Note: the PDK is modified. The flow below ran on ASAP7 with modified .lib files, in which the cells' delays, pin capacitances and power were randomly rescaled. The results are therefore not those of the original ASAP7. The other PDK files (.lef, .gds, wire RC) are unchanged.

<file path="src/rtl/dpwm_pkg.sv">
// dpwm_pkg: shared constants, FSM state encoding and ramp helper for the
// DPWM duty-cycle controller.
//   CMP_WIDTH  - width of the PWM compare value / counter
//   STEP_SIZE  - compare counts per duty step
//   MAX_STEP   - highest step index (MAX_STEP*STEP_SIZE fits CMP_WIDTH)
package dpwm_pkg;

    localparam int CMP_WIDTH = 8;
    localparam int STEP_SIZE = 25;
    localparam int MAX_STEP  = 10;

    typedef enum logic [1:0] {
        ST_DEAD       = 2'd0,
        ST_RUN_BUCK   = 2'd1,
        ST_RUN_BRIDGE = 2'd2
    } dpwm_state_e;

    // One ramp step of cur toward tgt, never overshooting the target.
    // Differences are taken before adding/subtracting, so no wrap occurs.
    function automatic logic [CMP_WIDTH-1:0] ramp_toward(
        input logic [CMP_WIDTH-1:0] cur,
        input logic [CMP_WIDTH-1:0] tgt,
        input logic [CMP_WIDTH-1:0] inc
    );
        if (cur < tgt)
            return ((tgt - cur) > inc) ? cur + inc : tgt;
        else if (cur > tgt)
            return ((cur - tgt) > inc) ? cur - inc : tgt;
        else
            return cur;
    endfunction

endpackage

</file>
<file path="src/rtl/dpwm_duty_controller_debouncer.sv">
// button_debouncer: 2-FF synchroniser, stability counter and press pulse
// for one raw push-button.
//   clk_i    - system clock
//   rst_i    - synchronous reset, active-high
//   btn_i    - raw asynchronous button level
//   press_o  - 1-cycle pulse when an accepted 0->1 transition occurs
module button_debouncer #(
    parameter int DEBOUNCE_CYCLES = 500000
) (
    input  logic clk_i,
    input  logic rst_i,
    input  logic btn_i,
    output logic press_o
);

    localparam int CW = $clog2(DEBOUNCE_CYCLES + 1);

    logic [1:0]    sync_q;
    logic          level_q, level_d;
    logic [CW-1:0] cnt_q, cnt_d;
    logic          press_q, press_d;

    // The counter only runs while the synced level disagrees with the
    // accepted level; any agreeing cycle restarts the qualification.
    always_comb begin
        level_d = level_q;
        cnt_d   = '0;
        press_d = 1'b0;
        if (sync_q[1] != level_q) begin
            if (cnt_q == CW'(DEBOUNCE_CYCLES - 1)) begin
                level_d = sync_q[1];
                press_d = sync_q[1];
            end else begin
                cnt_d = cnt_q + 1'b1;
            end
        end
    end

    always_ff @(posedge clk_i) begin
        if (rst_i) begin
            sync_q  <= '0;
            level_q <= 1'b0;
            cnt_q   <= '0;
            press_q <= 1'b0;
        end else begin
            sync_q  <= {sync_q[0], btn_i};
            level_q <= level_d;
            cnt_q   <= cnt_d;
            press_q <= press_d;
        end
    end

    assign press_o = press_q;

endmodule

</file>
<file path="src/rtl/dpwm_duty_controller.sv">
// dpwm_duty_controller: turns debounced up/down buttons into a saturating
// duty step, soft-ramps the PWM compare value at period boundaries and
// sequences the BUCK / Full-Bridge enables with a dead interval.
//   CLK_FPGA_BOARD   - system clock
//   reinicio         - synchronous reset, active-high
//   boton_aumentar   - raw increase button (async)
//   boton_disminuir  - raw decrease button (async)
//   seleccion_salida - 0 = BUCK, 1 = Full-Bridge (async)
//   pwm_period_end   - 1-cycle strobe at PWM counter wrap
//   duty_cmp         - compare value for the PWM comparator
//   duty_step        - current step index 0..MAX_STEP
//   enable_buck      - BUCK gate enable
//   enable_bridge    - Full-Bridge gate enable
module dpwm_duty_controller
    import dpwm_pkg::*;
#(
    parameter int RAMP_INC        = 5,
    parameter int DEBOUNCE_CYCLES = 500000,
    parameter int DEAD_PERIODS    = 2
) (
    input  logic                 CLK_FPGA_BOARD,
    input  logic                 reinicio,
    input  logic                 boton_aumentar,
    input  logic                 boton_disminuir,
    input  logic                 seleccion_salida,
    input  logic                 pwm_period_end,
    output logic [CMP_WIDTH-1:0] duty_cmp,
    output logic [3:0]           duty_step,
    output logic                 enable_buck,
    output logic                 enable_bridge
);

    localparam int DCW = $clog2(DEAD_PERIODS + 1);

    logic inc_pulse, dec_pulse;

    button_debouncer #(.DEBOUNCE_CYCLES(DEBOUNCE_CYCLES)) u_db_inc (
        .clk_i   (CLK_FPGA_BOARD),
        .rst_i   (reinicio),
        .btn_i   (boton_aumentar),
        .press_o (inc_pulse)
    );

    button_debouncer #(.DEBOUNCE_CYCLES(DEBOUNCE_CYCLES)) u_db_dec (
        .clk_i   (CLK_FPGA_BOARD),
        .rst_i   (reinicio),
        .btn_i   (boton_disminuir),
        .press_o (dec_pulse)
    );

    logic [1:0]           sel_sync_q;
    logic                 sel_last_q;
    logic                 sel_s;
    logic [3:0]           step_q, step_d;
    logic [CMP_WIDTH-1:0] cmp_q, cmp_d;
    logic [CMP_WIDTH-1:0] target;
    logic [DCW-1:0]       dead_cnt_q, dead_cnt_d;
    dpwm_state_e          state_q, state_d;
    logic                 en_buck_q, en_bridge_q;

    assign sel_s = sel_sync_q[1];

    // Step register: simultaneous presses cancel out.
    always_comb begin
        step_d = step_q;
        if (inc_pulse && !dec_pulse && step_q != 4'(MAX_STEP))
            step_d = step_q + 4'd1;
        else if (dec_pulse && !inc_pulse && step_q != 4'd0)
            step_d = step_q - 4'd1;
    end

    // Product is formed wide, then truncated; MAX_STEP*STEP_SIZE fits CMP_WIDTH.
    assign target = CMP_WIDTH'((CMP_WIDTH + 4)'(step_q) * (CMP_WIDTH + 4)'(STEP_SIZE));

    always_comb begin
        state_d    = state_q;
        dead_cnt_d = dead_cnt_q;
        cmp_d      = cmp_q;
        case (state_q)
            ST_DEAD: begin
                // A selection change mid-dead restarts the full interval.
                if (sel_s != sel_last_q) begin
                    dead_cnt_d = '0;
                end else if (pwm_period_end) begin
                    if (dead_cnt_q == DCW'(DEAD_PERIODS - 1)) begin
                        state_d    = sel_s ? ST_RUN_BRIDGE : ST_RUN_BUCK;
                        dead_cnt_d = '0;
                    end else begin
                        dead_cnt_d = dead_cnt_q + 1'b1;
                    end
                end
            end
            ST_RUN_BUCK: begin
                if (sel_s)               state_d = ST_DEAD;
                else if (pwm_period_end) cmp_d = ramp_toward(cmp_q, target, CMP_WIDTH'(RAMP_INC));
            end
            ST_RUN_BRIDGE: begin
                if (!sel_s)              state_d = ST_DEAD;
                else if (pwm_period_end) cmp_d = ramp_toward(cmp_q, target, CMP_WIDTH'(RAMP_INC));
            end
            default: begin
                state_d    = ST_DEAD;
                dead_cnt_d = '0;
            end
        endcase
        // Leaving RUN drops the compare value immediately so every
        // restart ramps up from zero.
        if (state_d == ST_DEAD) cmp_d = '0;
    end

    always_ff @(posedge CLK_FPGA_BOARD) begin
        if (reinicio) begin
            sel_sync_q  <= '0;
            sel_last_q  <= 1'b0;
            step_q      <= '0;
            cmp_q       <= '0;
            dead_cnt_q  <= '0;
            state_q     <= ST_DEAD;
            en_buck_q   <= 1'b0;
            en_bridge_q <= 1'b0;
        end else begin
            sel_sync_q  <= {sel_sync_q[0], seleccion_salida};
            sel_last_q  <= sel_s;
            step_q      <= step_d;
            cmp_q       <= cmp_d;
            dead_cnt_q  <= dead_cnt_d;
            state_q     <= state_d;
            // Enables are decoded from the next state so they are glitch-free
            // registers and can never both be high.
            en_buck_q   <= (state_d == ST_RUN_BUCK);
            en_bridge_q <= (state_d == ST_RUN_BRIDGE);
        end
    end

    assign duty_cmp      = cmp_q;
    assign duty_step     = step_q;
    assign enable_buck   = en_buck_q;
    assign enable_bridge = en_bridge_q;

endmodule

</file>
<file path="config.mk">
export PLATFORM = asap7
export DESIGN_NAME = dpwm_duty_controller
export DESIGN_NICKNAME = d
export VERILOG_FILES = /design/src/rtl/dpwm_pkg.sv /design/src/rtl/dpwm_duty_controller_debouncer.sv /design/src/rtl/dpwm_duty_controller.sv
export SDC_FILE = /design/constraint.sdc
export NUM_CORES = 1
export LEC_CHECK = 0
export BUFFER_PORTS_ARGS = -buffer_cell BUFx4_ASAP7_75t_R
export CORE_MARGIN = 2
export CORE_UTILIZATION = 60
export CORNER = WC
export CTS_CLUSTER_DIAMETER = 10
export DETAILED_ROUTE_END_ITERATION = 10
export GPL_TIMING_DRIVEN = 0
export PLACE_DENSITY = 0.8
export SKIP_LAST_GASP = 1
export SLEW_MARGIN = 10
export SYNTH_ARGS = -nofsm -noshare
export SYNTH_HDL_FRONTEND = slang
export SYNTH_SLANG_ARGS = --single-unit
export WC_NLDM_LIB_FILES = /design/modified/asap7sc7p5t_AO_RVT_SS_nldm_211120.lib /design/modified/asap7sc7p5t_INVBUF_RVT_SS_nldm_220122.lib /design/modified/asap7sc7p5t_OA_RVT_SS_nldm_211120.lib /design/modified/asap7sc7p5t_SIMPLE_RVT_SS_nldm_211120.lib /design/modified/asap7sc7p5t_SEQ_RVT_SS_nldm_220123.lib
</file>
<file path="constraint.sdc">
# times in ps, capacitances in fF
create_clock -name CLK_FPGA_BOARD -period 2040 [get_ports CLK_FPGA_BOARD]
set_input_delay 408 -clock CLK_FPGA_BOARD [delete_from_list [all_inputs] [get_ports CLK_FPGA_BOARD]]
set_output_delay 408 -clock CLK_FPGA_BOARD [all_outputs]
set_load 5 [all_outputs]
</file>
<file path="asap7_excerpts/config.mk">
# Some lines of asap7/config.mk
# A value set with ?= is a default, which the design's own settings replace.
export DONT_USE_CELLS          = *x1p*_ASAP7* *xp*_ASAP7*
export DONT_USE_CELLS          += SDF* ICG*
export IO_PLACER_H             ?= M4
export IO_PLACER_V             ?= M5
export MIN_ROUTING_LAYER       ?= M2
export MIN_CLK_ROUTING_LAYER   ?= M4
export MAX_ROUTING_LAYER       ?= M7
</file>
<file path="asap7_excerpts/tech.lef">
# Some lines of asap7/lef/asap7_tech_1x_201209.lef
LAYER M1
  TYPE ROUTING ;
  DIRECTION VERTICAL ;
  PITCH 0.036 ;
  WIDTH 0.018 ;
END M1
LAYER M2
  TYPE ROUTING ;
  DIRECTION HORIZONTAL ;
  WIDTH 0.018 ;
  PITCH 0.045 0.036 ;
END M2
LAYER M3
  TYPE ROUTING ;
  DIRECTION VERTICAL ;
  PITCH 0.036 ;
  WIDTH 0.018 ;
END M3
LAYER M4
  TYPE ROUTING ;
  DIRECTION HORIZONTAL ;
  PITCH 0.048 ;
  WIDTH 0.024 ;
END M4
LAYER M5
  TYPE ROUTING ;
  DIRECTION VERTICAL ;
  PITCH 0.048 ;
  WIDTH 0.024 ;
END M5
LAYER M6
  TYPE ROUTING ;
  DIRECTION HORIZONTAL ;
  PITCH 0.064 ;
  WIDTH 0.032 ;
END M6
LAYER M7
  TYPE ROUTING ;
  DIRECTION VERTICAL ;
  PITCH 0.064 ;
  WIDTH 0.032 ;
  TYPE ROUTING ;
  DIRECTION VERTICAL ;
END M7
# Some lines of asap7/lef/asap7sc7p5t_28_R_1x_220121a.lef
SITE asap7sc7p5t
  CLASS CORE ;
  SIZE 0.054 BY 0.270 ;
END asap7sc7p5t
</file>
<file path="asap7_excerpts/setRC.tcl">
# Some lines of asap7/setRC.tcl
# kohm/um and fF/um, for estimates until the routed wires are extracted.
set_layer_rc -layer M2 -resistance 4.62311E-02 -capacitance 1.84542E-01
set_layer_rc -layer M3 -resistance 3.63251E-02 -capacitance 1.53955E-01
set_layer_rc -layer M4 -resistance 2.03083E-02 -capacitance 1.89434E-01
set_layer_rc -layer M5 -resistance 1.93005E-02 -capacitance 1.71593E-01
set_layer_rc -layer M6 -resistance 1.18619E-02 -capacitance 1.76146E-01
set_layer_rc -layer M7 -resistance 1.25311E-02 -capacitance 1.47030E-01
set_wire_rc -signal -resistance 3.23151E-02 -capacitance 1.73323E-01
set_wire_rc -clock -resistance 5.13971E-02 -capacitance 1.44549E-01
</file>
<file path="asap7_excerpts/modified/cells.lib">
/* modified .lib (not the original values) */
/* An excerpt, not the whole library; the values are the modified ones that the flow read. It holds,
   for a selection of cell families, the type with the most instances after synthesis (run 1). Some
   cells of the worst setup path after synthesis (run 1) are included. Delay tables are given for
   some arcs of that path, cut to the rows and columns near its slews and loads. Of an arc's
   conditions, only those that set its delay on the path are kept. The other tables are samples, cut
   to their first index points. Units and nominal conditions, the same in each file, are given once.
   Everything else is left out. */
/* /design/modified/asap7sc7p5t_AO_RVT_SS_nldm_211120.lib (modified) */
library (asap7sc7p5t_AO_RVT_SS_nldm_211120) {
  delay_model : table_lookup;
  capacitive_load_unit (1,ff);
  leakage_power_unit : "1pW";
  time_unit : "1ps";
  voltage_unit : "1V";
  nom_voltage : 0.63;
  lu_table_template (delay_template_7x7_x1) {
    variable_1 : input_net_transition;
    variable_2 : total_output_net_capacitance;
  }
  cell (AO21x1_ASAP7_75t_R) {
    area : 0.08748;
    leakage_power () {
      value : 1164.77;
    }
    pin (Y) {
      direction : output;
      function : "(A1 * A2) + (B)";
      timing () {
        related_pin : "A1";
        timing_sense : positive_unate;
        timing_type : combinational;
        cell_rise (delay_template_7x7_x1) {
          index_1 ("5, 10");
          index_2 ("0.72, 1.44, 2.88");
          values ( \
            "35.5691, 43.1379, 57.0827", \
            "37.3893, 44.9626, 58.9054" \
          );
        }
      }
    }
    pin (A1) {
      direction : input;
      capacitance : 0.504216;
      rise_capacitance : 0.504216;
      fall_capacitance : 0.496919;
    }
    pin (A2) {
      direction : input;
      capacitance : 0.517687;
      rise_capacitance : 0.517454;
      fall_capacitance : 0.517687;
    }
    pin (B) {
      direction : input;
      capacitance : 0.518558;
      rise_capacitance : 0.514834;
      fall_capacitance : 0.518558;
    }
  }
}
/* /design/modified/asap7sc7p5t_INVBUF_RVT_SS_nldm_220122.lib (modified) */
library (asap7sc7p5t_INVBUF_RVT_SS_nldm_211120) {
  lu_table_template (delay_template_7x7_x1) {
    variable_1 : input_net_transition;
    variable_2 : total_output_net_capacitance;
  }
  cell (BUFx2_ASAP7_75t_R) {
    area : 0.0729;
    leakage_power () {
      value : 2791.13;
    }
    pin (Y) {
      direction : output;
      function : "A";
    }
    pin (A) {
      direction : input;
      capacitance : 0.45585;
      rise_capacitance : 0.45585;
      fall_capacitance : 0.455738;
    }
  }
  cell (BUFx6f_ASAP7_75t_R) {
    area : 0.1458;
    pin (Y) {
      direction : output;
      function : "A";
      timing () {
        related_pin : "A";
        timing_sense : positive_unate;
        timing_type : combinational;
        cell_rise (delay_template_7x7_x1) {
          index_1 ("20, 40, 80");
          index_2 ("2.88, 5.76, 11.52");
          values ( \
            "48.528, 55.5145, 67.9088", \
            "60.7835, 67.7256, 80.2984", \
            "78.0516, 85.3554, 98.1068" \
          );
        }
      }
    }
    pin (A) {
      direction : input;
      capacitance : 1.00732;
      rise_capacitance : 1.00732;
      fall_capacitance : 1.00622;
    }
  }
  cell (INVx1_ASAP7_75t_R) {
    area : 0.04374;
    leakage_power () {
      value : 898.091;
    }
    pin (Y) {
      direction : output;
      function : "!A";
    }
    pin (A) {
      direction : input;
      capacitance : 0.4688;
      rise_capacitance : 0.4688;
      fall_capacitance : 0.468271;
    }
  }
  cell (INVx3_ASAP7_75t_R) {
    area : 0.0729;
    pin (Y) {
      direction : output;
      function : "!A";
      timing () {
        related_pin : "A";
        timing_sense : negative_unate;
        timing_type : combinational;
        cell_fall (delay_template_7x7_x1) {
          index_1 ("10, 20, 40, 80");
          index_2 ("2.88, 5.76, 11.52, 23.04");
          values ( \
            "18.55, 26.6942, 42.773, 74.7158", \
            "24.7455, 33.2204, 49.257, 81.1408", \
            "33.5701, 45.1073, 62.5062, 94.5964", \
            "45.2209, 61.9436, 85.8832, 121.273" \
          );
        }
      }
    }
    pin (A) {
      direction : input;
      capacitance : 1.33016;
      rise_capacitance : 1.33016;
      fall_capacitance : 1.32824;
    }
  }
}
/* /design/modified/asap7sc7p5t_OA_RVT_SS_nldm_211120.lib (modified) */
library (asap7sc7p5t_OA_RVT_SS_nldm_211120) {
  lu_table_template (delay_template_7x7_x1) {
    variable_1 : input_net_transition;
    variable_2 : total_output_net_capacitance;
  }
  cell (OA211x2_ASAP7_75t_R) {
    area : 0.11664;
    pin (Y) {
      direction : output;
      function : "(A1 * B * C) + (A2 * B * C)";
      timing () {
        related_pin : "B";
        timing_sense : positive_unate;
        timing_type : combinational;
        when : "(A1 * A2 * C)";
        cell_fall (delay_template_7x7_x1) {
          index_1 ("10, 20, 40");
          index_2 ("1.44, 2.88");
          values ( \
            "102.214, 113.917", \
            "108.234, 119.933", \
            "121.44, 133.131" \
          );
        }
      }
    }
    pin (A1) {
      direction : input;
      capacitance : 0.407266;
      rise_capacitance : 0.405049;
      fall_capacitance : 0.407266;
    }
    pin (A2) {
      direction : input;
      capacitance : 0.433263;
      rise_capacitance : 0.433263;
      fall_capacitance : 0.432858;
    }
    pin (B) {
      direction : input;
      capacitance : 0.328448;
      rise_capacitance : 0.328448;
      fall_capacitance : 0.323941;
    }
    pin (C) {
      direction : input;
      capacitance : 0.33764;
      rise_capacitance : 0.33764;
      fall_capacitance : 0.331442;
    }
  }
  cell (OA21x2_ASAP7_75t_R) {
    area : 0.10206;
    leakage_power () {
      value : 1996.54;
    }
    pin (Y) {
      direction : output;
      function : "(A1 * B) + (A2 * B)";
    }
    pin (A1) {
      direction : input;
      capacitance : 0.461705;
      rise_capacitance : 0.457498;
      fall_capacitance : 0.461705;
    }
    pin (A2) {
      direction : input;
      capacitance : 0.488632;
      rise_capacitance : 0.488632;
      fall_capacitance : 0.48793;
    }
    pin (B) {
      direction : input;
      capacitance : 0.478447;
      rise_capacitance : 0.478447;
      fall_capacitance : 0.472992;
    }
  }
}
/* /design/modified/asap7sc7p5t_SIMPLE_RVT_SS_nldm_211120.lib (modified) */
library (asap7sc7p5t_SIMPLE_RVT_SS_nldm_211120) {
  lu_table_template (delay_template_7x7_x1) {
    variable_1 : input_net_transition;
    variable_2 : total_output_net_capacitance;
  }
  power_lut_template (power_template_7x7_x1) {
    variable_1 : input_transition_time;
    variable_2 : total_output_net_capacitance;
  }
  cell (AND2x2_ASAP7_75t_R) {
    area : 0.08748;
    pin (Y) {
      direction : output;
      function : "(A * B)";
      timing () {
        related_pin : "B";
        timing_sense : positive_unate;
        timing_type : combinational;
        cell_fall (delay_template_7x7_x1) {
          index_1 ("40, 80");
          index_2 ("1.44, 2.88");
          values ( \
            "54.0009, 60.0923", \
            "68.7076, 75.3584" \
          );
        }
      }
    }
    pin (A) {
      direction : input;
      capacitance : 0.313247;
      rise_capacitance : 0.313247;
      fall_capacitance : 0.306008;
    }
    pin (B) {
      direction : input;
      capacitance : 0.343272;
      rise_capacitance : 0.342922;
      fall_capacitance : 0.343272;
    }
  }
  cell (AND3x1_ASAP7_75t_R) {
    area : 0.08748;
    leakage_power () {
      value : 1809.36;
    }
    pin (Y) {
      direction : output;
      function : "(A * B * C)";
      internal_power () {
        related_pin : "C";
        rise_power (power_template_7x7_x1) {
          index_1 ("5, 10");
          index_2 ("0.72, 1.44");
          values ( \
            "0.102579, 0.106391", \
            "0.100131, 0.103858" \
          );
        }
      }
    }
    pin (A) {
      direction : input;
      capacitance : 0.384068;
      rise_capacitance : 0.382932;
      fall_capacitance : 0.384068;
    }
    pin (B) {
      direction : input;
      capacitance : 0.357793;
      rise_capacitance : 0.357793;
      fall_capacitance : 0.351389;
    }
    pin (C) {
      direction : input;
      capacitance : 0.35724;
      rise_capacitance : 0.35724;
      fall_capacitance : 0.349598;
    }
  }
  cell (MAJx2_ASAP7_75t_R) {
    area : 0.13122;
    leakage_power () {
      value : 2367.77;
    }
    pin (Y) {
      direction : output;
      function : "(A * B) + (A * C) + (B * C)";
      timing () {
        related_pin : "B";
        timing_sense : positive_unate;
        timing_type : combinational;
        when : "(A * !C)";
        cell_fall (delay_template_7x7_x1) {
          index_1 ("20, 40");
          index_2 ("1.44, 2.88, 5.76");
          values ( \
            "66.5256, 74.164, 86.5931", \
            "74.8591, 82.6157, 95.0706" \
          );
        }
      }
    }
    pin (A) {
      direction : input;
      capacitance : 0.444704;
      rise_capacitance : 0.444475;
      fall_capacitance : 0.444704;
    }
    pin (B) {
      direction : input;
      capacitance : 0.836984;
      rise_capacitance : 0.830264;
      fall_capacitance : 0.836984;
    }
    pin (C) {
      direction : input;
      capacitance : 0.706097;
      rise_capacitance : 0.706097;
      fall_capacitance : 0.704731;
    }
  }
  cell (NAND2x1_ASAP7_75t_R) {
    area : 0.08748;
    leakage_power () {
      value : 836.318;
    }
    pin (Y) {
      direction : output;
      function : "(!A) + (!B)";
      timing () {
        related_pin : "A";
        timing_sense : negative_unate;
        timing_type : combinational;
        cell_rise (delay_template_7x7_x1) {
          index_1 ("5, 10");
          index_2 ("0.72, 1.44, 2.88");
          values ( \
            "19.3231, 25.4502, 37.4463", \
            "21.4456, 27.6253, 39.6712" \
          );
        }
      }
      internal_power () {
        related_pin : "B";
        rise_power (power_template_7x7_x1) {
          index_1 ("5, 10");
          index_2 ("0.72, 1.44");
          values ( \
            "0.238444, 0.245903", \
            "0.228652, 0.23799" \
          );
        }
      }
    }
    pin (A) {
      direction : input;
      capacitance : 0.63818;
      rise_capacitance : 0.63818;
      fall_capacitance : 0.61577;
    }
    pin (B) {
      direction : input;
      capacitance : 0.637866;
      rise_capacitance : 0.637803;
      fall_capacitance : 0.637866;
    }
  }
  cell (NOR2x1_ASAP7_75t_R) {
    area : 0.08748;
    leakage_power () {
      value : 1650.09;
    }
    pin (Y) {
      direction : output;
      function : "(!A * !B)";
    }
    pin (A) {
      direction : input;
      capacitance : 0.78037;
      rise_capacitance : 0.757866;
      fall_capacitance : 0.78037;
    }
    pin (B) {
      direction : input;
      capacitance : 0.793193;
      rise_capacitance : 0.793193;
      fall_capacitance : 0.791763;
    }
  }
  cell (NOR2x2_ASAP7_75t_R) {
    area : 0.1458;
    pin (Y) {
      direction : output;
      function : "(!A * !B)";
      timing () {
        related_pin : "A";
        timing_sense : negative_unate;
        timing_type : combinational;
        cell_fall (delay_template_7x7_x1) {
          index_1 ("80, 160, 320");
          index_2 ("2.88, 5.76");
          values ( \
            "70.0303, 88.804", \
            "96.9626, 123.608", \
            "136.242, 172.147" \
          );
        }
      }
    }
    pin (A) {
      direction : input;
      capacitance : 1.50241;
      rise_capacitance : 1.45959;
      fall_capacitance : 1.50241;
    }
    pin (B) {
      direction : input;
      capacitance : 1.59959;
      rise_capacitance : 1.59959;
      fall_capacitance : 1.5975;
    }
  }
  cell (OR3x1_ASAP7_75t_R) {
    area : 0.08748;
    leakage_power () {
      value : 1790.59;
    }
    pin (Y) {
      direction : output;
      function : "(A) + (B) + (C)";
    }
    pin (A) {
      direction : input;
      capacitance : 0.516228;
      rise_capacitance : 0.516228;
      fall_capacitance : 0.515533;
    }
    pin (B) {
      direction : input;
      capacitance : 0.480249;
      rise_capacitance : 0.47405;
      fall_capacitance : 0.480249;
    }
    pin (C) {
      direction : input;
      capacitance : 0.480739;
      rise_capacitance : 0.472341;
      fall_capacitance : 0.480739;
    }
  }
  cell (OR4x1_ASAP7_75t_R) {
    area : 0.10206;
    pin (Y) {
      direction : output;
      function : "(A) + (B) + (C) + (D)";
      timing () {
        related_pin : "B";
        timing_sense : positive_unate;
        timing_type : combinational;
        cell_fall (delay_template_7x7_x1) {
          index_1 ("40, 80, 160");
          index_2 ("0.72, 1.44, 2.88");
          values ( \
            "89.767, 99.172, 114.24", \
            "101.402, 111.029, 126.256", \
            "118.503, 128.36, 144.234" \
          );
        }
      }
    }
    pin (A) {
      direction : input;
      capacitance : 0.520749;
      rise_capacitance : 0.520749;
      fall_capacitance : 0.5181;
    }
    pin (B) {
      direction : input;
      capacitance : 0.479287;
      rise_capacitance : 0.473272;
      fall_capacitance : 0.479287;
    }
    pin (C) {
      direction : input;
      capacitance : 0.475502;
      rise_capacitance : 0.46807;
      fall_capacitance : 0.475502;
    }
    pin (D) {
      direction : input;
      capacitance : 0.493449;
      rise_capacitance : 0.484374;
      fall_capacitance : 0.493449;
    }
  }
  cell (XNOR2x2_ASAP7_75t_R) {
    area : 0.16038;
    leakage_power () {
      value : 4952.74;
    }
    pin (Y) {
      direction : output;
      function : "(A * B) + (!A * !B)";
      timing () {
        related_pin : "A";
        timing_sense : positive_unate;
        timing_type : combinational;
        when : "B";
        cell_rise (delay_template_7x7_x1) {
          index_1 ("5, 10, 20");
          index_2 ("1.44, 2.88");
          values ( \
            "60.2624, 71.3839", \
            "62.7634, 73.8887", \
            "67.6925, 78.7975" \
          );
        }
      }
    }
    pin (A) {
      direction : input;
      capacitance : 0.775884;
      rise_capacitance : 0.775184;
      fall_capacitance : 0.775884;
    }
    pin (B) {
      direction : input;
      capacitance : 0.73856;
      rise_capacitance : 0.73856;
      fall_capacitance : 0.665337;
    }
  }
}
/* /design/modified/asap7sc7p5t_SEQ_RVT_SS_nldm_220123.lib (modified) */
library (asap7sc7p5t_SEQ_RVT_SS_nldm_220123) {
  lu_table_template (delay_template_7x7) {
    variable_1 : input_net_transition;
    variable_2 : total_output_net_capacitance;
  }
  power_lut_template (passive_power_template_7x1) {
    variable_1 : input_transition_time;
  }
  cell (DFFHQNx1_ASAP7_75t_R) {
    area : 0.2916;
    leakage_power () {
      value : 2738.97;
    }
    pin (QN) {
      direction : output;
      function : "IQN";
      timing () {
        related_pin : "CLK";
        timing_sense : non_unate;
        timing_type : rising_edge;
        cell_rise (delay_template_7x7) {
          index_1 ("5, 10, 20");
          index_2 ("0.72, 1.44");
          values ( \
            "115.741, 128.578", \
            "118.777, 131.605", \
            "124.96, 137.78" \
          );
        }
      }
    }
    pin (CLK) {
      direction : input;
      capacitance : 0.446638;
      rise_capacitance : 0.446567;
      fall_capacitance : 0.446638;
      internal_power () {
        when : "(!D * !QN)";
        fall_power (passive_power_template_7x1) {
          index_1 ("5, 10");
          values ( \
            "0.487406, 0.485135" \
          );
        }
      }
    }
    pin (D) {
      direction : input;
      capacitance : 0.524726;
      rise_capacitance : 0.524726;
      fall_capacitance : 0.518657;
    }
    ff (IQN,IQNN) {
      clocked_on : "CLK";
      next_state : "!D";
    }
  }
}
</file>
The following results are with the modified .lib, not the original.
Yosys cells after proc, flatten, opt, wreduce, memory -nomap -nowiden
Cells that the tools add are included.
W data, S select, Z words.
{"block": "totals", "register_bits": 67, "input_bits": 6, "out_inout_bits": 14, "word_cells": 91}
{"block": "classes", "add_sub_neg": 9, "mul": 1, "order_cmp": 4, "eq_ne": 14, "mux": 21, "bitwise_logic": 5, "n_reduce_logical": 21}
{"cell": "$mux W8", "n": 7}
{"cell": "$add A19 B1 Y19 const B", "n": 2}
{"cell": "$eq A19 B19 Y1 const B", "n": 2}
{"cell": "$mux W2", "n": 9}
{"cell": "$gt A8 B3 Y1 const B", "n": 2}
{"cell": "$pmux W8 S2", "n": 1}
{"cell": "$sub A8 B8 Y8", "n": 2}
{"cell": "$reduce_or A3 Y1", "n": 4}
{"cell": "$add A8 B3 Y8 const B", "n": 1}
{"cell": "$gt A8 B8 Y1", "n": 1}
{"cell": "$lt A8 B8 Y1", "n": 1}
{"cell": "$mul A4 B5 Y8 const B", "n": 1}
{"cell": "$mux W4", "n": 2}
{"cell": "$sub A8 B3 Y8 const B", "n": 1}
{"cell": "$eq A2 B1 Y1 const B", "n": 3}
{"cell": "$pmux W2 S3", "n": 1}
{"cell": "$reduce_and A2 Y1", "n": 3}
{"cell": "$not A1 Y1", "n": 5}
{"cell": "$add A4 B1 Y4 const B", "n": 1}
{"cell": "$eq A2 B2 Y1 const B", "n": 2}
{"cell": "$logic_and A1 B1 Y1", "n": 4}
{"cell": "$logic_not A2 Y1", "n": 2}
{"cell": "$ne A2 B2 Y1 const B", "n": 2}
{"cell": "$ne A4 B4 Y1 const B", "n": 1}
{"cell": "other kinds (10)", "n": 15}

Logic depth before layout (Yosys ltp)
Gate-level depths: netlist (run 1).
{"block": "depth", "word_depth": 9, "depth_mapped": 15, "depth_no_buf": 13}

Cells and area by module
From an unflattened synthesis (run 1), not the netlist that was laid out.
{"block": "unflattened", "cells_unflattened": 589, "hier_area_um2": 73.921}
{"module": "dpwm_duty_controller", "n_inst": 1, "cells_each": 337, "area_per_inst_um2": 40.153, "seq_area_each_um2": 5.540}
{"module": "button_debouncer", "n_inst": 2, "cells_each": 126, "area_per_inst_um2": 16.884, "seq_area_each_um2": 6.707}

Least setup slack after synthesis (run 1)
No wires, ideal clock.
{"block": "synth_path", "path_kind": "reg2reg", "from": "reg step_q[0], in the netlist duty_step[0]", "to": "reg cmp_q[0], in the netlist duty_cmp[0]", "setup_time_ps": 17.1, "arrival_time_ps": 1218.3, "required_ps": 2022.9, "path_slack_ps": 804.6, "stages_incl_launch_ff": 16, "n_path_buf": 2, "period_less_slack_ps": 1235.4, "path_cell_list": "DFFHQNx1 > BUFx6f > INVx3 > AND2x2 > INVx1 > FAx1 > MAJx2 > MAJx2 > MAJx2 > OA21x2 > MAJx2 > OAI21x1 > NOR2x2 > OR4x1 > OA211x2 > BUFx6f"}
{"block": "synth_via", "elab_chain_cells": 9, "elab_cells_between_ends": 15, "cone_classes": "add/sub (2); mul (1); order compare (4); mux (8)"}
{"element": "start, declared", "line_no": "dpwm_duty_controller.sv:54", "rtl": "logic [3:0] step_q, step_d;"}
{"element": "start signal, assigned", "line_no": "dpwm_duty_controller.sv:124", "rtl": "step_q <= step_d;"}
{"element": "$mul A4 B5 Y8 *", "line_no": "dpwm_duty_controller.sv:73", "rtl": "assign target = CMP_WIDTH'((CMP_WIDTH + 4)'(step_q) * (CMP_WIDTH + 4)'(STEP_SIZE));"}
{"element": "$sub A8 B8 Y8", "line_no": "dpwm_pkg.sv:28", "rtl": "return ((cur - tgt) > inc) ? cur - inc : tgt;"}
{"element": "$gt A8 B3 Y1", "line_no": "dpwm_pkg.sv:28"}
{"element": "$mux W8", "line_no": "dpwm_pkg.sv:28"}
{"element": "$mux W8", "line_no": "dpwm_pkg.sv:27", "rtl": "else if (cur > tgt)"}
{"element": "$mux W8 *", "line_no": "dpwm_pkg.sv:25", "rtl": "if (cur < tgt)"}
{"element": "$mux W8 *", "line_no": "dpwm_duty_controller.sv:99", "rtl": "else if (pwm_period_end) cmp_d = ramp_toward(cmp_q, target, CMP_WIDTH'(RAMP_INC));"}
{"element": "$mux W8 (on tied branches)", "line_no": "dpwm_duty_controller.sv:98, dpwm_duty_controller.sv:94"}
{"element": "$pmux W8 S2 *", "line_no": "dpwm_duty_controller.sv:79", "rtl": "case (state_q)"}
{"element": "end signal, assigned", "line_no": "dpwm_duty_controller.sv:125", "rtl": "cmp_q <= cmp_d;"}
{"element": "end, declared", "line_no": "dpwm_duty_controller.sv:55", "rtl": "logic [CMP_WIDTH-1:0] cmp_q, cmp_d;"}
Mark *: on every way between the ends. The rest lies on a longest branch, timed or not. The select of a mux whose other input is x is not followed.
A chain may end at the register's enable or synchronous reset.

Final worst setup path (run 1)
Same ends and word-level chain as after synthesis.

The excerpt's cells in the synthesized netlist (run 1)
{"cell": "DFFHQNx1", "n": 65, "area_um2": 18.954}
{"cell": "BUFx2", "n": 47, "area_um2": 3.426}
{"cell": "AND3x1", "n": 46, "area_um2": 4.024}
{"cell": "NAND2x1", "n": 42, "area_um2": 3.674}
{"cell": "INVx1", "n": 41, "area_um2": 1.793}
{"cell": "OR3x1", "n": 39, "area_um2": 3.412}
{"cell": "AND2x2", "n": 25, "area_um2": 2.187}
{"cell": "OA21x2", "n": 20, "area_um2": 2.041}
{"cell": "XNOR2x2", "n": 19, "area_um2": 3.047}
{"cell": "AO21x1", "n": 16, "area_um2": 1.400}
{"cell": "NOR2x1", "n": 10, "area_um2": 0.875}
{"cell": "MAJx2", "n": 9, "area_um2": 1.181}
{"cell": "OA211x2", "n": 9, "area_um2": 1.050}
{"cell": "OR4x1", "n": 8, "area_um2": 0.816}
{"cell": "BUFx6f", "n": 6, "area_um2": 0.875}
{"cell": "NOR2x2", "n": 3, "area_um2": 0.437}
{"cell": "INVx3", "n": 1, "area_um2": 0.073}
{"cell": "types not in the excerpt (26)", "n": 116, "area_um2": 15.294}
{"cell": "all cells", "n": 522, "area_um2": 64.560}

Slew, load and delay along the worst setup path after synthesis (run 1)
No wires, ideal clock.
{"block": "synth_path_start", "path_kind": "reg2reg", "launch_clock_arrival_ps": 0.0}
{"cell": "DFFHQNx1", "arc": "CLK -> QN", "edges": "rise -> rise", "input_slew_ps": 0.0, "load_fF": 1.01, "arc_delay_ps": 117.8}
{"cell": "BUFx6f", "arc": "A -> Y", "edges": "rise -> rise", "input_slew_ps": 54.5, "load_fF": 4.71, "arc_delay_ps": 71.5}
{"cell": "INVx3", "arc": "A -> Y", "edges": "rise -> fall", "input_slew_ps": 35.1, "load_fF": 11.31, "arc_delay_ps": 58.7}
{"cell": "AND2x2", "arc": "B -> Y", "edges": "fall -> fall", "input_slew_ps": 74.0, "load_fF": 0.92, "arc_delay_ps": 64.1}
{"cell": "INVx1", "arc": "A -> Y", "edges": "fall -> rise", "input_slew_ps": 20.2, "load_fF": 1.11, "arc_delay_ps": 30.8}
{"cell": "FAx1", "arc": "CI -> CON", "edges": "rise -> fall", "input_slew_ps": 37.7, "load_fF": 1.48, "arc_delay_ps": 53.0}
{"cell": "MAJx2", "arc": "C -> Y", "edges": "fall -> fall", "input_slew_ps": 103.8, "load_fF": 0.70, "arc_delay_ps": 84.6}
{"cell": "MAJx2", "arc": "C -> Y", "edges": "fall -> fall", "input_slew_ps": 24.0, "load_fF": 1.43, "arc_delay_ps": 65.3}
{"cell": "MAJx2", "arc": "C -> Y", "edges": "fall -> fall", "input_slew_ps": 28.0, "load_fF": 0.49, "arc_delay_ps": 61.8}
{"cell": "OA21x2", "arc": "A2 -> Y", "edges": "fall -> fall", "input_slew_ps": 20.2, "load_fF": 2.03, "arc_delay_ps": 79.9}
{"cell": "MAJx2", "arc": "B -> Y", "edges": "fall -> fall", "input_slew_ps": 39.1, "load_fF": 1.27, "arc_delay_ps": 73.6}
{"cell": "OAI21x1", "arc": "A2 -> Y", "edges": "fall -> rise", "input_slew_ps": 26.4, "load_fF": 4.36, "arc_delay_ps": 82.4}
{"cell": "NOR2x2", "arc": "A -> Y", "edges": "rise -> fall", "input_slew_ps": 137.8, "load_fF": 4.17, "arc_delay_ps": 100.4}
{"cell": "OR4x1", "arc": "B -> Y", "edges": "fall -> fall", "input_slew_ps": 102.5, "load_fF": 0.32, "arc_delay_ps": 100.9}
{"cell": "OA211x2", "arc": "B -> Y", "edges": "fall -> fall", "input_slew_ps": 30.2, "load_fF": 1.01, "arc_delay_ps": 111.4}
{"cell": "BUFx6f", "arc": "A -> Y", "edges": "fall -> fall", "input_slew_ps": 42.0, "load_fF": 0.52, "arc_delay_ps": 62.1}
{"block": "synth_path_end", "arrival_time_ps": 1218.3, "required_ps": 2022.9, "path_slack_ps": 804.6}

The following results are with the modified .lib, not the original.
==> flow_summary.ini, run 1 <==
[clock_tree]
clk_latency_ps = 191
cts_buffers = 9
cts.path.max_buffers = 2
cts_resized = 0
cts_tree = built
cts.sinks = 65
postCtsSetupBuffers = 0
cts_root_buffer = BUFx2
ctsHtreeMaxLevel = 3
cts_hold_buf = 0
clk_pin_slew_worst_paths_ps = 99

[routing]
dr.pass1.iters = 4
avgViaCountPerCell = 7.01
routedWlPerCell_um = 1.68
ant_nets = 0
drc_errors = 0
dr_total_vias = 4426
drtIter0Drc = 103
wl_mm = 1.06

[setup_path]
r2r_end = duty_cmp[0]
worstSetupStartpoint = duty_step[0]
r2r_start = duty_step[0]
cp.required_ps = 2246
worst_setup_path_end_kind = flop
worst-path-max-fanout = 11
critPathArrivalTime_ps = 1532
rrSetupSlack_ps = 713
rr_worst_depth = 15
crit_type = flop to flop
worstSetupStartpointType = flop

[synth]
synth_top_area_cell = DFFHQNx1
syn_inst = 522
synthDistinctLibCells = 43
synth_area_leaders = DFFHQNx1 29%, AND3x1 6.2%, NAND2x1 5.7%
synth-seq-cells = 65
yosysSeqAreaShare_pct = 29.4
yosysTopAreaCellShare_pct = 29.4
synth.cell_area_um2 = 64.6
synth_fp_nets = 531
syn_avg_cell_area_um2 = 0.124
yosysWarnings = 1

[placed_design]
dp_hpwl_um = 832
gp_congestion = 0.580
place_area_um2 = 68.7
io_buffers = 19

[grt]
grt_max_degree = 12
grt_pass1_vias = 4132
grt_pass1_wl_mm = 1.81
grt_overflow = 0
grt.total_usage_pct = 6.31

[pwr]
vdd_drop_max_uv = 259
swShare_pct = 22.6
internal_power_uw = 38.6
p_leak_uw = 1.27
p_sw_uw = 11.7
clock_power_share_pct = 31.0
pwr-share-seq_pct = 63.2
powerDensity_nw_per_um2 = 738
power_frac_comb_pct = 5.8

[die]
io_pins = 20
rows = 37
start_util_pct = 62.7
die_area_um2 = 207
fp.dieW_um = 14.4
die_y_um = 14.4
core_area_um2 = 103

[sta]
totalNegativeSetupSlack_ps = 0
slew-limit-headroom_pct = 35.0
rsz0062_at_grt = no
fmaxAchievable_mhz = 754
skew_ps = 20.5
timing.final.crit_share_pct = 65.0
drv_slew = 0
fin_crit_ps = 1327
hold_viol = 0
tightest_slew_ps = 208
setup_viol = 0

[cells_and_area]
antennaDiodeCount = 0
fillers = 556
final_area_um2 = 69.9
register_area_um2 = 19.0
multi_input_area_um2 = 38.0
drive_gt1_share_pct = 39.3
area_delta_synth_final_pct = 8.20
nets = 561

[worst_hold_path]
hold_class = flop to flop
hold_path_depth = 1
min-delay-start = u_db_dec.sync_q[0]
hold_path_end = u_db_dec.sync_q[1]

[status]
status = finished, final reports clean

[run]
drv_cap = 0
through the flow:
step	utilization (%)	instances	setup WS (ps)	power, µW	hold slack, ps
2_1_floorplan	-	522	805	36.2	129
3_3_place_gp	66.6	615	749	36.7	131
3_5_place_dp	66.6	615	739	36.8	134
4_1_cts	67.8	631	721	51.8	120
5_1_grt	67.8	631	674	53.2	125
6_report	67.8	631	713	51.6	119
power by group through the flow:
stage,logic (µW),registers (µW),clock network [µW]
after floorplan,2.44,33.8,0
after global placement,2.94,33.8,0
after detailed placement,2.98,33.8,0
after CTS,2.98,32.6,16.2
after global routing,3.08,32.7,17.4
final,2.98,32.6,16.0
cells in the final DEF (no fill, tap or decap), types with 4 or more instances in the layout:
master,count
XNOR2x2,19
OAI21x1,13
AOI21x1,12
AO221x1,6
DFFHQNx1,65
BUFx6f,6
OR3x1,39
AO211x2,6
AND2x2,25
BUFx4,19
AO21x1,16
MAJx2,9
OR2x2,14
NAND2x1,42
XOR2x2,10
BUFx3,4
NOR2x1,10
INVx2,5
BUFx2,56
INVx1,41
OR4x1,8
OA21x2,20
AND3x1,46
OA211x2,9
AO32x1,5
AND4x1,13
worst max path at each step:
stage	end	slack [ps]	cells past startpoint
6_report	duty_cmp[0]	713	15
5_1_grt	duty_cmp[0]	674	15
4_1_cts	duty_cmp[0]	721	15
3_5_place_dp	duty_cmp[0]	739	15
3_3_place_gp	duty_cmp[0]	749	15
2_1_floorplan	duty_cmp[0]	805	15
area by class of cell:
type | count | area share, %
inverter | 47 | 3.26
timing repair buffer | 19 | 2.78
buffer | 60 | 7.58
multi-input combinational | 350 | 54.5
clock inverter | 7 | 0.772
sequential | 65 | 27.1
tap | 74 | 3.09
clock buffer | 9 | 0.939
synth_stat cells, drive strengths merged:
cell type	count
OA21	20
AOI221	1
OAI22	3
XNOR2	20
AND4	13
OR2	15
DFFHQN	65
OR3	39
INV	47
XOR2	12
NAND2	42
AO211	6
MAJ	9
OR4	8
OAI21	13
AOI21	12
FA	3
OR5	2
NOR2	13
BUF	60
NAND3	2
AND2	27
AO22	3
AND3	46
NOR3	3
AO21	16
AO32	5
AO221	6
AOI22	2
OA211	9
worst max-delay path, cell delays in order (launching register included):
cell      delay (ps)
DFFHQNx1         165
BUFx6f            73
INVx3             52
AND2x2            62
INVx1             32
FAx1              56
MAJx2             86
MAJx2             67
MAJx2             64
OA21x2            82
MAJx2             75
OAI21x1          106
NOR2x2           130
OR4x1            109
OA211x2          114
BUFx6f            64
logic make-up (layout without fill, tap and decap cells):
kind of cell,after synthesis,in the layout,synth area share (%)
buffers and inverters,107,142,11.7
xor gates and xnor gates,32,32,8.02
adders and majority gates,12,12,2.78
AOI/OAI and AO/OA,96,96,18.0
DFF,65,65,29.4
and+or+nand+nor,210,210,30.2
state kept, by name (all words and copies together), names as in the netlist, 2 cells and up:
signal and cells:
dead_cnt_q 2, duty_cmp 8, duty_step 4, sel_sync_q 2
u_db_dec.cnt_q 19, u_db_dec.sync_q 2, u_db_inc.cnt_q 19, u_db_inc.sync_q 2
per-layer routing:
metal,GRT usage (%),wire [µm]
M2,13.1,403
M3,13.6,564
M4,2.04,71
M5,1.58,19
M6,0,0
M7,0.192,4
Note: power is estimated with default switching activity, not from simulation.
==> inputs of run 2 (changes only) <==
ABC_AREA = 1   (was not set)
CORE_UTILIZATION = 57   (was 60)
PLACE_DENSITY = 0.79   (was 0.8)
clock period = 1155 ps   (was 2040 ps; I/O delays follow)
The following results are with the modified .lib, not the original.
==> flow_summary.ini, run 2 <==
[synth]
synthTopCellsByCount = 162 x NAND2x1, 101 x INVx1, 65 x DFFHQNx1
synth_fp_nets = 674
synth-seq-cells = 65
yosysSeqAreaShare_pct = 24.0
synth.most_common_cell = NAND2x1
ys.flop_type = DFFHQNx1
synth_top_area_cell = DFFHQNx1
synth_area_leaders = DFFHQNx1 24%, NAND2x1 18%, NAND3x1 12%
synthDistinctLibCells = 43
synth.cell_area_um2 = 79.1
syn_inst = 665
syn_avg_cell_area_um2 = 0.119
yosysWarnings = 1
yosysTopAreaCellShare_pct = 24.0
async_flop_share_pct = 0

[setup_path]
path_common_cell = NAND2x1
worst-path-max-fanout = 11
r2r_end = duty_cmp[1]
cp.required_ps = 1300
crit_type = flop to flop
worstSetupStartpointType = flop
rr_worst_depth = 18
cp_cell_sequence = INVx5 -> BUFx12f -> NAND2x1 -> FAx1 -> INVx1 -> NAND3x1 -> AOI21x1 -> NAND2x2 -> NAND2x1 -> NAND2x1 -> AOI21x1 -> NAND2x2 -> INVx3 -> NAND2x2 -> NAND2x1 -> NAND3x1 -> NAND2x1 -> AOI21x1
rrSetupSlack_ps = 76
critPathArrivalTime_ps = 1224
r2r_start = duty_step[0]
worst_setup_path_end_kind = flop
cp.depth = 18
path_delay_family = simple AND/OR/NAND/NOR gates
critPathBufInv = 4
slowest_stage = DFFHQNx2
max_stage_delay_ps = 225

[cells_and_area]
fillers = 720
nets = 710
area_delta_synth_final_pct = 8.72
multi_input_area_um2 = 50.3
drive_gt1_share_pct = 25.4
register_area_um2 = 19.0
final_cell_mix = 162 x NAND2x1, 101 x INVx1, 64 x DFFHQNx1
antennaDiodeCount = 0
final_common_cell = NAND2x1

[routing]
dr.pass1.iters = 4
drt-m2-wl_um = 495
dr_total_vias = 4947
avgViaCountPerCell = 6.25
drtIter0Drc = 108
wl_mm = 1.25
drc_errors = 0
routedWlPerCell_um = 1.57
wl_m4_um = 72
ant_nets = 0
route.m3.wl_um = 665

[worst_hold_path]
hold_class = input port to flop
hold_path_end = sel_sync_q[0]
min-delay-start = seleccion_salida
hold_path_depth = 3

[die]
die_area_um2 = 249
rows = 43
die_y_um = 15.8
io_pins = 20
fp.dieW_um = 15.8
start_util_pct = 58.1
core_area_um2 = 136

[pwr]
vdd_drop_max_uv = 747
p_leak_uw = 1.34
powerDensity_nw_per_um2 = 1160

[sta]
fin_crit_ps = 1079
rsz0062_at_grt = no
slew-limit-headroom_pct = 40.6
setup_viol = 0
skew_ps = 13.6
fmaxAchievable_mhz = 927
hold_viol = 0
timing.final.crit_share_pct = 93.4
drv_slew = 0
tightest_slew_ps = 190
worst_slack_ps = 76.1
totalNegativeSetupSlack_ps = 0

[clock_tree]
cts.path.max_buffers = 2
cts_buffers = 9
cts_tree = built
ctsHtreeMaxLevel = 3
cts_root_buffer = BUFx4
clk_pin_slew_worst_paths_ps = 71
cts.sinks = 65
clk_latency_ps = 185
cts_hold_buf = 0

[grt]
grt_max_degree = 14
grt_pass1_wl_mm = 2.13
grt_pass1_vias = 4851
grt.total_usage_pct = 6.35
grt_overflow = 0

[status]
status = finished, final reports clean

[placed_design]
dp_hpwl_mm = 1.02
io_buffers = 19
place_ws_ps = 25.2
gp_congestion = 0.517

[run]
drv_cap = 0
==> run 2: worst max-delay path by stage <==
stage,start,end,slack (ps)
floorplan,duty_step[0],duty_cmp[0],123
global placement,duty_step[0],duty_cmp[6],47
detailed placement,duty_step[0],duty_cmp[2],25
CTS,duty_step[0],duty_cmp[2],2
global route,duty_step[0],duty_cmp[1],21
finish,duty_step[0],duty_cmp[1],76
==> run 2: worst min-delay path, stage by stage <==
cell     delay [ps]
BUFx4            63
NAND2x1          27
INVx1            23
==> run 2: metrics by stage <==
stage          instances  power [µW]  hold WS (ps)  cell area [µm²]  utilization (%)
6_report             792        99.4           105             86.0             63.2
5_1_grt              792         102          90.2             86.0             63.2
4_1_cts              786        99.8           100             85.4             62.8
3_5_place_dp         770        64.6           132             83.5             61.4
3_3_place_gp         770        64.5           130             83.5             61.4
2_1_floorplan        665        63.7           131             79.1                -
==> run 2: repair_timing <==
item / in CTS / in global routing
setup buffers: 0 / 6
endpoints found under the setup margin: 0 / 8
gates resized for setup: 0 / 1
==> run 2: kinds of logic after synthesis <==
kind of cell / count (synthesis) / share of synthesized area [%]
compound gates: 64 / 8.83
simple gates: 362 / 50.2
xor+xnor: 17 / 3.45
buf+inv: 152 / 12.4
flops: 65 / 24.0
fa+ha+maj: 5 / 1.11
==> run 2: layer usage <==
metal / GRT usage (%) / part of all wire, % / up-vias
M1: - / - / 2135
M2: 13.4 / 40 / 2646
M3: 14.2 / 53 / 151
M4: 1.78 / 5.8 / 15
M5: 1.12 / 1.1 / 0
M6: 0 / 0 / 0
M7: 0 / 0 / -
==> run 2: report_power, final <==
group	switching, µW	internal [µW]	leakage [µW]
logic	1.77	2.06	1.15
registers	0.306	56.9	0.144
clock network	21.4	15.7	0.0394
==> run 2: area by class of cell <==
cell class / count / share of cell area (%)
buffer: 31 / 4.32
clock buffer: 9 / 1.07
clock inverter: 7 / 1.15
inverter: 121 / 7.09
multi-input combinational: 448 / 58.5
sequential: 65 / 22.1
tap: 86 / 2.92
timing repair buffer: 25 / 2.87
==> inputs of run 3 (changes only) <==
==> constraint.sdc (replaced) <==
# times in ps, capacitances in fF
create_clock -name CLK_FPGA_BOARD -period 1155 [get_ports CLK_FPGA_BOARD]
set_input_delay 115.5 -clock CLK_FPGA_BOARD [delete_from_list [all_inputs] [get_ports CLK_FPGA_BOARD]]
set_output_delay 115.5 -clock CLK_FPGA_BOARD [all_outputs]
set_load 5 [all_outputs]
The following results are with the modified .lib, not the original.
==> flow_summary.ini, run 3 (same netlist as run 2, synthesis figures left out) <==
[clock_tree]
cts.path.max_buffers = 2
cts.sinks = 65
clk_pin_slew_worst_paths_ps = 71
cts_tree = built
cts_buffers = 9
clk_latency_ps = 185
cts_root_buffer = BUFx4
ctsHtreeMaxLevel = 3

[grt]
grt_pass1_wl_mm = 2.14
grt.total_usage_pct = 6.38
grt_max_degree = 14
grt_overflow = 0
grt_pass1_vias = 4866

[worst_hold_path]
hold_class = input port to flop

[sta]
slew-limit-headroom_pct = 40.5
hold_viol = 0
skew_ps = 13.6
holdWs_ps = 43.5
drv_slew = 0
totalNegativeSetupSlack_ps = 0
timing.final.crit_share_pct = 93.2
tightest_slew_ps = 190
fin_crit_ps = 1076
fmaxAchievable_mhz = 929
rsz0062_at_grt = no
setup_viol = 0

[status]
status = finished, final reports clean

[placed_design]
dp_hpwl_mm = 1.02
io_buffers = 19
gp_congestion = 0.517
dp_cells = 770

[setup_path]
worstSetupStartpointType = flop
max_stage_delay_ps = 225
critPathArrivalTime_ps = 1222
crit_type = flop to flop
path_common_cell = NAND2x1
rrSetupSlack_ps = 79
worst_setup_path_end_kind = flop
path_delay_family = simple AND/OR/NAND/NOR gates
cp.required_ps = 1301
critPathBufInv = 4
cp_cell_sequence = INVx5 -> BUFx12f -> NAND2x1 -> FAx1 -> INVx1 -> NAND3x1 -> AOI21x1 -> NAND2x2 -> NAND2x1 -> NAND2x1 -> AOI21x1 -> NAND2x2 -> INVx3 -> NAND2x2 -> NAND2x1 -> NAND3x1 -> NAND2x1 -> AOI21x1
worst-path-max-fanout = 11
slowest_stage = DFFHQNx2

[pwr]
p_leak_uw = 1.34
pwr-share-seq_pct = 57.5
swShare_pct = 23.7
power_frac_comb_pct = 5.1
power_uw = 99.6
vdd_drop_max_uv = 750
powerDensity_nw_per_um2 = 1160
internal_power_uw = 74.7
p_sw_uw = 23.6
clock_power_share_pct = 37.3

[cells_and_area]
antennaDiodeCount = 0
final_common_cell = NAND2x1
drive_gt1_share_pct = 25.7
area_delta_synth_final_pct = 9.00
fillers = 717
final_cells = 795
nets = 713
final_cell_mix = 162 x NAND2x1, 101 x INVx1, 64 x DFFHQNx1

[die]
io_pins = 20
die_y_um = 15.8
core_area_um2 = 136
fp.dieW_um = 15.8
rows = 43
start_util_pct = 58.1
die_area_um2 = 249

[routing]
dr.pass1.iters = 4
dr_total_vias = 4936
routedWlPerCell_um = 1.57
wl_mm = 1.25
drtIter0Drc = 121
drc_errors = 0
avgViaCountPerCell = 6.21
ant_nets = 0

[run]
drv_cap = 0
## run 3: changes by cell type in the layout (fill, tap and decap cells not counted)
cell and change:
BUFx2 +3
## run 3: path summary, 6_finish.rpt
| check | startpoint | endpoint | cells past startpoint |
|---|---|---|---|
| worst max-delay path | duty_step[0] | duty_cmp[1] | 18 |
| worst min-delay path | seleccion_salida | sel_sync_q[0] | 4 |
| worst max register to register | duty_step[0] | duty_cmp[1] | 18 |
| worst min register to register | sel_sync_q[0] | sel_sync_q[1] | 1 |
## run 3: layout make-up
| class | count | area, µm² | share of cell area [%] |
|---|---|---|---|
| multi-input cells | 448 | 50.3 | 58.4 |
| plain buffers | 31 | 3.72 | 4.31 |
| clock buffers | 9 | 0.919 | 1.07 |
| inverters | 121 | 6.09 | 7.07 |
| flip-flops and latches | 65 | 19.0 | 22.0 |
| well taps | 86 | 2.51 | 2.91 |
| clock inverters | 7 | 0.991 | 1.15 |
| repair buffers | 28 | 2.68 | 3.11 |
## run 3: worst register-to-register path, stage delays in order, from the launching register on
cell and delay (ps):
DFFHQNx2 225, INVx5 45, BUFx12f 77, NAND2x1 39
FAx1 73, INVx1 51, NAND3x1 70, AOI21x1 51
NAND2x2 39, NAND2x1 23, NAND2x1 28, AOI21x1 36
NAND2x2 32, INVx3 54, NAND2x2 69, NAND2x1 35
NAND3x1 32, NAND2x1 30, AOI21x1 30
## run 3: timing repair
item | CTS | global route
hold endpoints to repair | 3 | 0
setup endpoints to repair | 0 | 8
setup buffers | 0 | 6
resized for setup | 0 | 1
hold buffers | 3 | 0
## run 3: through the flow
step                      util [%]  setup slack, ps  instance area, µm²
after floorplan                  -              123                79.1
after global placement        61.4             46.8                83.5
after detailed placement      61.4             25.2                83.5
after CTS                     63.0             1.95                85.6
after global routing          63.3             20.9                86.2
final                         63.3             78.9                86.2
## run 3: metal layers
layer  routed length [µm]  up-vias  track usage, %  part of all wire (%)
M7                      0        -               0                     0
M6                      0        0               0                     0
M5                     14        0            1.12                   1.1
M4                     64       15            1.75                   5.1
M3                    669      123            14.3                    54
M2                    503     2657            13.5                    40
M1                      -     2141               -                     -
## run 3: power by group through the flow
stage | clock network [µW] | registers [µW] | logic (µW)
2_1_floorplan | 0 | 59.6 | 4.06
3_3_place_gp | 0 | 59.6 | 4.90
3_5_place_dp | 0 | 59.6 | 4.97
4_1_cts | 37.5 | 57.3 | 5.11
5_1_grt | 39.2 | 57.4 | 5.38
6_report | 37.2 | 57.3 | 5.12
